$ cat src/rtl/cpu_pkg.sv
// Shared types and widths for the 4-bit cpu datapath and its instruction sequencer.
package cpu_pkg;

  localparam int OP_W       = 4;
  localparam int IMM_W      = 4;
  localparam int PROG_DEPTH = 2 ** IMM_W;

  typedef enum logic [3:0] {
    ADD_A  = 4'd0,
    MOV_AB = 4'd1,
    IN_A   = 4'd2,
    MOV_A  = 4'd3,
    MOV_BA = 4'd4,
    ADD_B  = 4'd5,
    IN_B   = 4'd6,
    MOV_B  = 4'd7,
    OUT_B  = 4'd9,
    OUT_IM = 4'd11,
    JNC    = 4'd14,
    JMP    = 4'd15
  } opcode_t;

  typedef enum logic [1:0] {
    IDLE,
    RUN,
    PAUSE
  } seq_state_t;

endpackage

$ cat src/rtl/cpu_prog_mem.sv
// Program store: one synchronous write port and one asynchronous read port, no reset.
module cpu_prog_mem #(
  parameter int DATA_W = 8,
  parameter int ADDR_W = 4
) (
  input  logic              clk,
  input  logic              we,
  input  logic [ADDR_W-1:0] waddr,
  input  logic [DATA_W-1:0] wdata,
  input  logic [ADDR_W-1:0] raddr,
  output logic [DATA_W-1:0] rdata
);

  logic [DATA_W-1:0] mem_q [2**ADDR_W];

  always_ff @(posedge clk) begin
    if (we) begin
      mem_q[waddr] <= wdata;
    end
  end

  assign rdata = mem_q[raddr];

endmodule

$ cat src/rtl/cpu_sequencer.sv
// Instruction sequencer: program memory, PC, run/pause/step/abort control, local JMP/JNC.
// Optional macro CPU_SEQ_SELFLOOP_HALT_EN pauses and flags halted on a committed self-loop branch.
module cpu_sequencer #(
  parameter int OP_W  = 4,
  parameter int IMM_W = 4
) (
  input  logic                  clk,
  input  logic                  n_rst,
  input  logic                  load_valid,
  output logic                  load_ready,
  input  logic [IMM_W-1:0]      load_addr,
  input  logic [OP_W+IMM_W-1:0] load_data,
  input  logic                  run,
  input  logic                  step,
  input  logic                  halt_req,
  input  logic                  abort,
  input  logic                  carry,
  output logic [OP_W-1:0]       opecode,
  output logic [IMM_W-1:0]      imm,
  output logic                  exec_en,
  output logic [IMM_W-1:0]      pc,
  output logic                  halted
);
  import cpu_pkg::*;

  localparam int WORD_W = OP_W + IMM_W;

  seq_state_t         state_q, state_d;
  logic [IMM_W-1:0]   pc_q, pc_d;
  logic               halted_q, halted_d;
  logic [WORD_W-1:0]  rd_word;
  logic               mem_we;
  logic               is_jmp, is_jnc, branch_taken;
  logic [IMM_W-1:0]   pc_exec;

  assign load_ready = (state_q == IDLE);
  assign mem_we     = load_valid && load_ready;

  cpu_prog_mem #(
    .DATA_W (WORD_W),
    .ADDR_W (IMM_W)
  ) u_prog_mem (
    .clk   (clk),
    .we    (mem_we),
    .waddr (load_addr),
    .wdata (load_data),
    .raddr (pc_q),
    .rdata (rd_word)
  );

  assign opecode = rd_word[WORD_W-1:IMM_W];
  assign imm     = rd_word[IMM_W-1:0];
  assign pc      = pc_q;
  assign halted  = halted_q;

  assign is_jmp       = (opecode == OP_W'(JMP));
  assign is_jnc       = (opecode == OP_W'(JNC));
  assign branch_taken = is_jmp || (is_jnc && !carry);
  assign pc_exec      = branch_taken ? imm : pc_q + 1'b1;

  // Commit is gated combinationally so a same-cycle abort or halt_req suppresses it.
  always_comb begin
    exec_en = 1'b0;
    if (!abort && !halt_req) begin
      if (state_q == RUN) begin
        exec_en = 1'b1;
      end else if (state_q == PAUSE && !run && step) begin
        exec_en = 1'b1;
      end
    end
  end

  always_comb begin
    state_d  = state_q;
    pc_d     = pc_q;
    halted_d = halted_q;
    if (abort) begin
      state_d  = IDLE;
      pc_d     = '0;
      halted_d = 1'b0;
    end else begin
      case (state_q)
        IDLE: begin
          if (!halt_req && run) begin
            state_d = RUN;
            pc_d    = '0;
          end
        end
        RUN: begin
          if (halt_req) begin
            state_d = PAUSE;
          end
        end
        PAUSE: begin
          if (!halt_req && run) begin
            state_d = RUN;
          end
        end
        default: state_d = IDLE;
      endcase
      if (exec_en) begin
        pc_d = pc_exec;
      end
`ifdef CPU_SEQ_SELFLOOP_HALT_EN
      if (run || step) begin
        halted_d = 1'b0;
      end
      // A taken branch onto itself can never make progress, so park in PAUSE.
      if (exec_en && branch_taken && (imm == pc_q)) begin
        state_d  = PAUSE;
        halted_d = 1'b1;
      end
`endif
    end
  end

  always_ff @(posedge clk or negedge n_rst) begin
    if (!n_rst) begin
      state_q  <= IDLE;
      pc_q     <= '0;
      halted_q <= 1'b0;
    end else begin
      state_q  <= state_d;
      pc_q     <= pc_d;
      halted_q <= halted_d;
    end
  end

endmodule

$ cat config.mk
export PLATFORM = ihp-sg13g2
export DESIGN_NAME = cpu_sequencer
export DESIGN_NICKNAME = d
export VERILOG_FILES = /design/src/rtl/cpu_pkg.sv /design/src/rtl/cpu_prog_mem.sv /design/src/rtl/cpu_sequencer.sv
export SDC_FILE = /design/constraint.sdc
export NUM_CORES = 1
export LEC_CHECK = 0
export BUFFER_PORTS_ARGS = -buffer_cell sg13g2_buf_1
export CORE_MARGIN = 20
export CORE_UTILIZATION = 45
export CTS_CLUSTER_DIAMETER = 80
export DETAILED_ROUTE_END_ITERATION = 8
export HOLD_SLACK_MARGIN = 0.02
export PLACE_DENSITY = 0.7
export SLEW_MARGIN = 20
export SYNTH_ARGS = -nofsm -noshare
export SYNTH_HDL_FRONTEND = slang
export SYNTH_SLANG_ARGS = --single-unit
$ cat constraint.sdc
create_clock -name clk -period 1.8 [get_ports clk]
set_clock_uncertainty 0.1 [all_clocks]
set_input_delay 0.36 -clock clk [delete_from_list [all_inputs] [get_ports clk]]
set_output_delay 0.36 -clock clk [all_outputs]
set_load 0.01 [all_outputs]
==> impl_metrics.tcl, run 1 <==
set metrics [dict create \
    grt_pass1_vias 4597 \
    fin_area_sq_mm 0.0152 \
    gp_congestion 0.563 \
    layout_setup_ws_ns -0.135 \
    cp.arrival_ns 1.48 \
    dieWidth_microns 202 \
    ys_ff_latch 134 \
    synth.avg_cell_area_sq_um 25.6 \
    power_frac_comb_pct 10.5 \
    htree_levels 5 \
    finalSetupTns_ns -0.852 \
    required_ns 1.34 \
    cts_tree "built" \
    start_kind "register" \
    cp-end-kind "primary output" \
    synth_comb_area_leader "multiplexers" \
    power_mw 10.0 \
    cp_max_fo 8 \
    drtPass1Iterations 4 \
    p_leak_nw 771 \
    power_density_mw_per_mm2 657 \
    core_sq_mm 0.0256 \
    drc 0 \
    r2r_slack_ns -0.06 \
    ys_warn_count 1 \
    hold_viol_final 0 \
    cts_root_buf "buf_8" \
    routed_wl_microns 22800 \
    initial_core_util_pct 45.9 \
    rsz0062_at_grt "yes" \
    clock_sinks 134 \
    fin_nets 749 \
    grt.total_usage_pct 7.53 \
    antenna_found_initial 0 \
    vias_per_cell 5.83 \
    switchingPower_mw 1.74 \
    die_area_sq_mm 0.0406 \
    hpwl_microns 15700 \
    fin_util_pct 59.5 \
    grt_max_degree 17 \
    endpoint "imm[3]" \
    synth.distinct_cells 28 \
    row_count 42 \
    pwr-share-seq_pct 52.1 \
    synth_top_flop_cell "dfrbpq_1" \
    synth.area.mux_share_pct 31.3 \
    cts_buffer_depth 3 \
    rr_worst_depth 17 \
    ios 35 \
    cts_inserted_buffers 49 \
    syn2layout_area_growth_pct 29.6 \
    setup_viol 10 \
    placed_area_sq_mm 0.0128 \
    hold_ws_ns 0.0677 \
    r2r_end "pc[3]$_DFFE_PN0P_" \
    netSwitchingFraction_pct 17.4 \
    syn-instance-count 459 \
    post-route-period-util_pct 108 \
    slew_headroom_pct 87.8 \
    drv_fanout 1 \
    synth_simple_gate_area_share_pct 5.31 \
    p_int_mw 8.27 \
    tightest_slew_ns 0.307 \
    clk_pin_slew_worst_paths_ns 0.02 \
    insertion_delay_ns 0.36 \
    status "complete, but fails checks" \
    cts_hold_buf 0 \
    preCtsSetupSlack_ns 0.0908 \
    final_common_cell "mux2_1" \
    crit_type "register to primary output" \
    tap_cells 0 \
    synth_compound_area_share_pct 2.30 \
    holdCritPathClass "primary input to register" \
    num_vias 4277 \
    cp-startpoint "pc[0]$_DFFE_PN0P_" \
    fp.dieH_microns 202 \
    p_clk_share_pct 37.3 \
    synth_xor_area_share_pct 0 \
    ir_drop_uv 8380 \
    grt_pass1_wl_microns 34400 \
    violations "max-fanout violations, negative setup slack" \
    r2r-start "pc[0]$_DFFE_PN0P_" \
    postRouteAntennaNets 0 \
    seq_area_frac_synth_pct 55.9 \
    diodes 0 \
    period_minus_slack_ns 1.94 \
    placedCellCount 627 \
    drive_gt1_share_pct 17.9 \
    max-cap-violations 0 \
    grt_overflow_total 0 \
    most-common-layout-cells "mux2_1, dfrbpq_1, tiehi" \
    io_buffers 33 \
    wl_per_cell_microns 31.0 \
    drt_iter0_drc 265 \
    slew_viol_final 0 \
    stdcell_count 733 \
    syn-cell-area_sq_mm 0.0118 \
    max_freq_mhz 517 \
]
layout make-up:
class	count	area [sq um]
clock buffer	49	1500
sequential	134	6570
fill	1257	10400
multi-input combinational	270	4670
timing repair buffer	139	1490
inverter	6	34.5
clock inverter	6	32.7
tie	129	936
power by group through the flow:
stage | registers [mW] | clock network (mW) | logic, mW
finish | 5.22 | 3.74 | 1.05
detailed placement | 5.25 | 0 | 0.876
global placement | 5.23 | 0 | 0.856
floorplan | 5.13 | 0 | 0.716
CTS | 5.23 | 3.76 | 1.01
global route | 5.28 | 3.92 | 1.13
worst min path at each step:
stage               slack, ns                           endpoint                               from  depth (start not counted)
global placement         0.21   u_prog_mem.mem_q[9][5]$_DFFE_PP_   u_prog_mem.mem_q[9][5]$_DFFE_PP_                          1
finish                   0.07             state_q[1]$_DFFE_PN0P_                              abort                          2
global route             0.05             state_q[1]$_DFFE_PN0P_                              abort                          2
CTS                      0.05             state_q[1]$_DFFE_PN0P_                              abort                          2
floorplan                0.20  u_prog_mem.mem_q[13][3]$_DFFE_PP_  u_prog_mem.mem_q[13][3]$_DFFE_PP_                          1
detailed placement       0.21   u_prog_mem.mem_q[4][0]$_DFFE_PP_   u_prog_mem.mem_q[4][0]$_DFFE_PP_                          1
worst max-delay path: stages (launching register included):
cell      delay (ns)
dfrbpq_2        0.25
buf_16          0.11
buf_16          0.08
buf_8           0.07
mux4_1          0.23
a22oi_1         0.10
o21ai_1         0.10
buf_1           0.09
buf_2           0.09
logic make-up (layout without fill, tap and decap cells):
family	Yosys count	in the layout
compound gates	28	28
buf+inv	53	200
flops	134	134
mux	172	172
other cells	2	129
simple gates	70	70
metal layers:
metal	routed length, microns	track usage [%]
Metal5	3	0
Metal4	840	0.399
Metal3	10100	12.5
Metal2	11800	17.9
flip-flops by register name, indices dropped and copies added, names as in the netlist:
name / cells
pc: 4
state_q: 2
u_prog_mem.mem_q: 128
synth_stat cells (3+ instances only):
cell type,count,share of area (%)
mux2_1,144,22
dfrbpq_1,134,56
mux4_1,28,9.1
buf_1,21,1.3
nor2_1,20,1.2
buf_2,16,1.2
nand2_1,12,0.74
nor3_1,11,0.85
o21ai_1,11,0.85
a22oi_1,9,0.83
a21oi_1,8,0.62
buf_8,7,1.4
nand2b_1,7,0.54
inv_1,6,0.28
nor2b_1,6,0.46
and2_1,3,0.23
what timing repair did:
item,in CTS,in global routing
gates cloned,0,0
endpoints found under the hold margin,0,0
setup buffers,43,18
setup endpoints to repair,9,15
resized for setup,50,33
pin swaps,14,17
Note: power is estimated with default switching activity, not from simulation.
==> run 2: changes to the inputs <==
Settings changed: CELL_PAD_IN_SITES_DETAIL_PLACEMENT set to 1, CELL_PAD_IN_SITES_GLOBAL_PLACEMENT set to 2, PLACE_DENSITY 0.7 to 0.86.
==> impl_metrics.tcl, run 2 (synthesis gave the netlist of run 1 again) <==
set metrics [dict create \
    status "complete, but fails checks" \
    violations "max-fanout violations, negative setup slack" \
    core_sq_mm 0.0256 \
    cts_hold_buf 0 \
    dieWidth_microns 202 \
    r2r-start "pc[0]$_DFFE_PN0P_" \
    power_density_mw_per_mm2 659 \
    grt_overflow_total 0 \
    slew_headroom_pct 87.3 \
    htree_levels 5 \
    routed_wl_microns 24400 \
    gp_congestion 0.534 \
    tightest_slew_ns 0.318 \
    row_count 42 \
    slew_viol_final 0 \
    fin_area_sq_mm 0.0152 \
    drtPass1Iterations 4 \
    required_ns 1.34 \
    preCtsSetupSlack_ns 0.0653 \
    clock_sinks 134 \
    io_buffers 33 \
    setup_viol 10 \
    vias_per_cell 5.97 \
    antenna_found_initial 0 \
    hold_viol_final 0 \
    wl_per_cell_microns 33.9 \
    clk_pin_slew_worst_paths_ns 0.02 \
    fp.dieH_microns 202 \
    num_vias 4284 \
    max-cap-violations 0 \
    cts_inserted_buffers 49 \
    grt_pass1_vias 4600 \
    cp.arrival_ns 1.46 \
    ios 35 \
    layout_setup_ws_ns -0.124 \
    drt_iter0_drc 219 \
    holdCritPathClass "primary input to register" \
    rr_worst_depth 14 \
    diodes 0 \
    r2r_slack_ns -0.06 \
    grt_pass1_wl_microns 34600 \
    largest_reg_flops 128 \
    grt.total_usage_pct 7.61 \
    cts_buffer_depth 3 \
    crit_type "register to primary output" \
    fillers 1459 \
    drive_gt1_share_pct 15.6 \
    post-route-period-util_pct 107 \
    grt_max_degree 17 \
    postRouteAntennaNets 0 \
    ir_drop_uv 32600 \
    start_kind "register" \
    max_freq_mhz 520 \
    initial_core_util_pct 45.9 \
    p_leak_nw 713 \
    fin_nets 734 \
    most-common-layout-cells "mux2_1, dfrbpq_1, tiehi" \
    top_register "u_prog_mem.mem_q" \
    cts_tree "built" \
    cp-end-kind "primary output" \
    period_minus_slack_ns 1.92 \
    cts_root_buf "buf_8" \
    die_area_sq_mm 0.0406 \
    rsz0062_at_grt "yes" \
    r2r_end "pc[1]$_DFFE_PN0P_" \
    syn2layout_area_growth_pct 29.0 \
    holdCritStartpoint "abort" \
    drv_fanout 1 \
    hold_depth 2 \
    placed_area_sq_mm 0.0129 \
    drc 0 \
    hpwl_microns 16400 \
    holdPathEnd "state_q[1]$_DFFE_PN0P_" \
    insertion_delay_ns 0.37 \
    final_common_cell "mux2_1" \
    cp_max_fo 4 \
    tap_cells 0 \
]
==> run 2: cell type report <==
type	count	area (sq um)	area share [%]
multi-input combinational	270	4630	30.5
clock inverter	6	32.7	0.215
sequential	134	6570	43.3
timing repair buffer	124	1460	9.60
clock buffer	49	1500	9.92
tie	129	936	6.18
inverter	6	32.7	0.215
==> run 2: critical path, stage by stage, from the launching register on <==
cell and delay (ns):
dfrbpq_2 0.19, buf_8 0.09, buf_16 0.08, mux2_1 0.15, nor2_2 0.06, nor3_2 0.14
a21oi_2 0.05, o21ai_1 0.14, buf_1 0.12, buf_2 0.09
==> run 2: how the worst max path moves through the flow <==
stage / start / to / depth (start not counted)
finish: pc[0]$_DFFE_PN0P_ / imm[3] / 9
global route: pc[0]$_DFFE_PN0P_ / opecode[1] / 7
CTS: pc[0]$_DFFE_PN0P_ / imm[0] / 6
detailed placement: pc[3]$_DFFE_PN0P_ / imm[3] / 6
global placement: pc[3]$_DFFE_PN0P_ / imm[1] / 6
floorplan: pc[0]$_DFFE_PN0P_ / pc[3]$_DFFE_PN0P_ / 10
==> run 2: where the power goes <==
part	switching [mW]	total, mW	internal (mW)
clock	1.11	3.75	2.64
combinational	0.376	1.01	0.639
sequential	0.265	5.22	4.96
total	1.75	9.99	8.24
==> run 2: metal layers <==
metal | global-route usage (%) | vias to the layer above | wire, microns
Metal1 | - | 2179 | -
Metal2 | 19.7 | 2050 | 13800
Metal3 | 11.7 | 55 | 10100
Metal4 | 0 | 0 | 390
Metal5 | 0 | - | 0
==> run 2: repair_timing <==
| action | CTS | global route |
|---|---|---|
| pin swaps | 3 | 10 |
| setup endpoints to repair | 9 | 9 |
| setup buffers | 18 | 14 |
| gates resized for setup | 39 | 37 |
==> run 2: metrics by stage <==
| step | utilization [%] | setup TNS, ns | power, mW | hold slack [ns] | cells |
|---|---|---|---|---|---|
| final | 59.2 | -0.646 | 9.99 | 0.0686 | 718 |
| after global routing | 59.2 | -1.67 | 10.3 | 0.0477 | 718 |
| after CTS | 57.7 | -0.405 | 9.96 | 0.0407 | 705 |
| after detailed placement | 50.2 | 0 | 6.13 | 0.210 | 632 |
| after global placement | 50.2 | 0 | 6.08 | 0.208 | 632 |
| after floorplan | - | 0 | 5.85 | 0.199 | 586 |
==> run 3: changes to the inputs <==
Settings changed: PLACE_DENSITY 0.86 to 0.85, SYNTH_HIERARCHICAL set to 1.
==> impl_metrics.tcl, run 3 <==
set metrics [dict create \
    status "complete, but fails checks" \
    violations "max-fanout violations, negative setup slack" \
    holdPathEnd "state_q[1]$_DFFE_PN0P_" \
    layout_setup_ws_ns -0.0716 \
    cts_buffer_depth 3 \
    fin_area_sq_mm 0.0148 \
    tightest_slew_ns 0.308 \
    die_area_sq_mm 0.0404 \
    synth_comb_area_leader "multiplexers" \
    fp.dieH_microns 201 \
    preCtsSetupSlack_ns 0.0677 \
    vias_per_cell 6.03 \
    grt_max_degree 17 \
    io_buffers 33 \
    diodes 0 \
    hpwl_microns 16000 \
    cp_max_fo 5 \
    drv_fanout 1 \
    required_ns 1.34 \
    post-route-period-util_pct 104 \
    routed_wl_microns 23200 \
    final_common_cell "dfrbpq_1" \
    rr_worst_depth 10 \
    power_density_mw_per_mm2 668 \
    largest_reg_flops 128 \
    synth_common_cells "dfrbpq_1, mux2_1, mux4_1" \
    synthTopCellsByArea "dfrbpq_1, mux2_1, mux4_1" \
    cts_root_buf "buf_8" \
    holdCritPathClass "primary input to register" \
    stdcell_count 681 \
    clock_sinks 134 \
    crit_type "register to primary output" \
    period_minus_slack_ns 1.87 \
    synth_compound_area_share_pct 2.09 \
    synth_top_flop_cell "dfrbpq_1" \
    synth.distinct_cells 29 \
    insertion_delay_ns 0.37 \
    antenna_found_initial 0 \
    grt_pass1_vias 4579 \
    drtPass1Iterations 4 \
    ys_ff_latch 134 \
    row_count 41 \
    grt_pass1_wl_microns 34500 \
    multi_input_area_sq_mm 0.00449 \
    ir_drop_uv 11300 \
    synth_simple_gate_area_share_pct 5.44 \
    cp.arrival_ns 1.41 \
    ys_warn_count 4 \
    holdCritStartpoint "abort" \
    yosysTopAreaCell "dfrbpq_1" \
    synth.avg_cell_area_sq_um 26.6 \
    syn-instance-count 439 \
    start_kind "register" \
    cp-end-kind "primary output" \
    synth.most_common_cell "dfrbpq_1" \
    p_leak_nw 695 \
    seq_area_frac_synth_pct 56.2 \
    fin_nets 697 \
    r2r-start "pc[3]$_DFFE_PN0P_" \
    slew_viol_final 0 \
    rsz0062_at_grt "yes" \
    cts_inserted_buffers 49 \
    postRouteAntennaNets 0 \
    fillers 1392 \
    htree_levels 5 \
    syn-cell-area_sq_mm 0.0117 \
    r2r_end "pc[0]$_DFFE_PN0P_" \
    drt_iter0_drc 181 \
    cts_tree "built" \
    core_sq_mm 0.0249 \
    most-common-layout-cells "dfrbpq_1, tiehi, mux2_1" \
    ios 35 \
    hold_viol_final 0 \
    initial_core_util_pct 46.8 \
    synth_top_cell_area_share_pct 56.2 \
    clk_pin_slew_worst_paths_ns 0.03 \
    synth_xor_area_share_pct 0 \
    drive_gt1_share_pct 18.4 \
    max_freq_mhz 534 \
    dieWidth_microns 201 \
    top_register "u_prog_mem/mem_q" \
    grt.total_usage_pct 7.79 \
    seq_area_sq_mm 0.00657 \
    r2r_slack_ns 0.03 \
    drc 0 \
    synth.area.mux_share_pct 30.6 \
    slew_headroom_pct 87.7 \
    placed_area_sq_mm 0.0127 \
    wl_per_cell_microns 34.0 \
    syn2layout_area_growth_pct 27.0 \
    num_vias 4106 \
    tap_cells 0 \
    max-cap-violations 0 \
    hold_depth 2 \
    gp_congestion 0.493 \
    cp-startpoint "pc[2]$_DFFE_PN0P_" \
    cts_hold_buf 0 \
    placedCellCount 604 \
    grt_overflow_total 0 \
    setup_viol 6 \
]
[run 3: cell types whose count changed after synthesis, moves of 3 or more]
| cell | change |
|---|---|
| mux2_1 | -23 |
| buf_2 | -10 |
| a22oi_1 | +8 |
| mux4_1 | +4 |
| buf_4 | +9 |
| a21oi_1 | -6 |
| inv_1 | -4 |
| nor2_1 | -9 |
| o21ai_1 | -8 |
| buf_8 | +5 |
| nand3_1 | +5 |
| nor2b_1 | -4 |
| mux2_2 | +8 |
| nor3_1 | -3 |
[run 3: worst max path at each step]
stage | slack (ns) | to
finish | -0.07 | opecode[3]
global route | -0.14 | imm[0]
CTS | -0.09 | imm[0]
detailed placement | 0.07 | pc[0]$_DFFE_PN0P_
global placement | 0.13 | pc[0]$_DFFE_PN0P_
floorplan | 0.10 | pc[0]$_DFFE_PN0P_
[run 3: timing repair]
item / 4_1_cts / 5_1_grt
gates resized for setup: 32 / 23
endpoints found under the hold margin: 0 / 0
pin swaps: 15 / 15
endpoints found under the setup margin: 8 / 12
setup buffers: 15 / 9
[run 3: per-layer routing]
layer	vias up	track usage [%]	routed length (microns)
Metal4	0	0.0111	333
Metal2	1938	18.8	12200
Metal5	-	0	0
Metal1	2107	-	-
Metal3	61	12.9	10600
[run 3: critical path, stage by stage (launching register included)]
cell	delay, ns
dfrbpq_2	0.23
buf_1	0.10
buf_8	0.09
buf_16	0.08
mux4_1	0.22
a22oi_1	0.11
nand2_2	0.10
buf_2	0.11
[run 3: kinds of logic after synthesis]
logic type | count (synthesis)
AND/OR/NAND/NOR | 69
flip-flops | 134
other | 2
AO/OA/AOI/OAI | 23
buffers and inverters | 50
multiplexers | 161
[run 3: area by class of cell]
type	instances	share of cell area, %
Sequential cell	134	44.3
Multi-Input combinational cell	253	30.3
Clock buffer	49	10.2
Timing Repair Buffer	108	8.61
Tie cell	129	6.32
Clock inverter	6	0.220
Inverter	2	0.0735
[run 3: power by group]
group	internal, mW	switching, mW
Clock	2.64	1.09
Combinational	0.601	0.351
Sequential	4.96	0.256
[run 3: per-stage QoR]
step	setup TNS [ns]	power (mW)	hold slack, ns	utilization [%]
floorplan	0	5.82	0.198	-
global placement	0	6.03	0.208	50.9
detailed placement	0	6.09	0.209	50.9
CTS	-0.396	9.86	0.0386	58.4
global route	-1.01	10.2	0.0614	59.5
finish	-0.296	9.89	0.0673	59.5
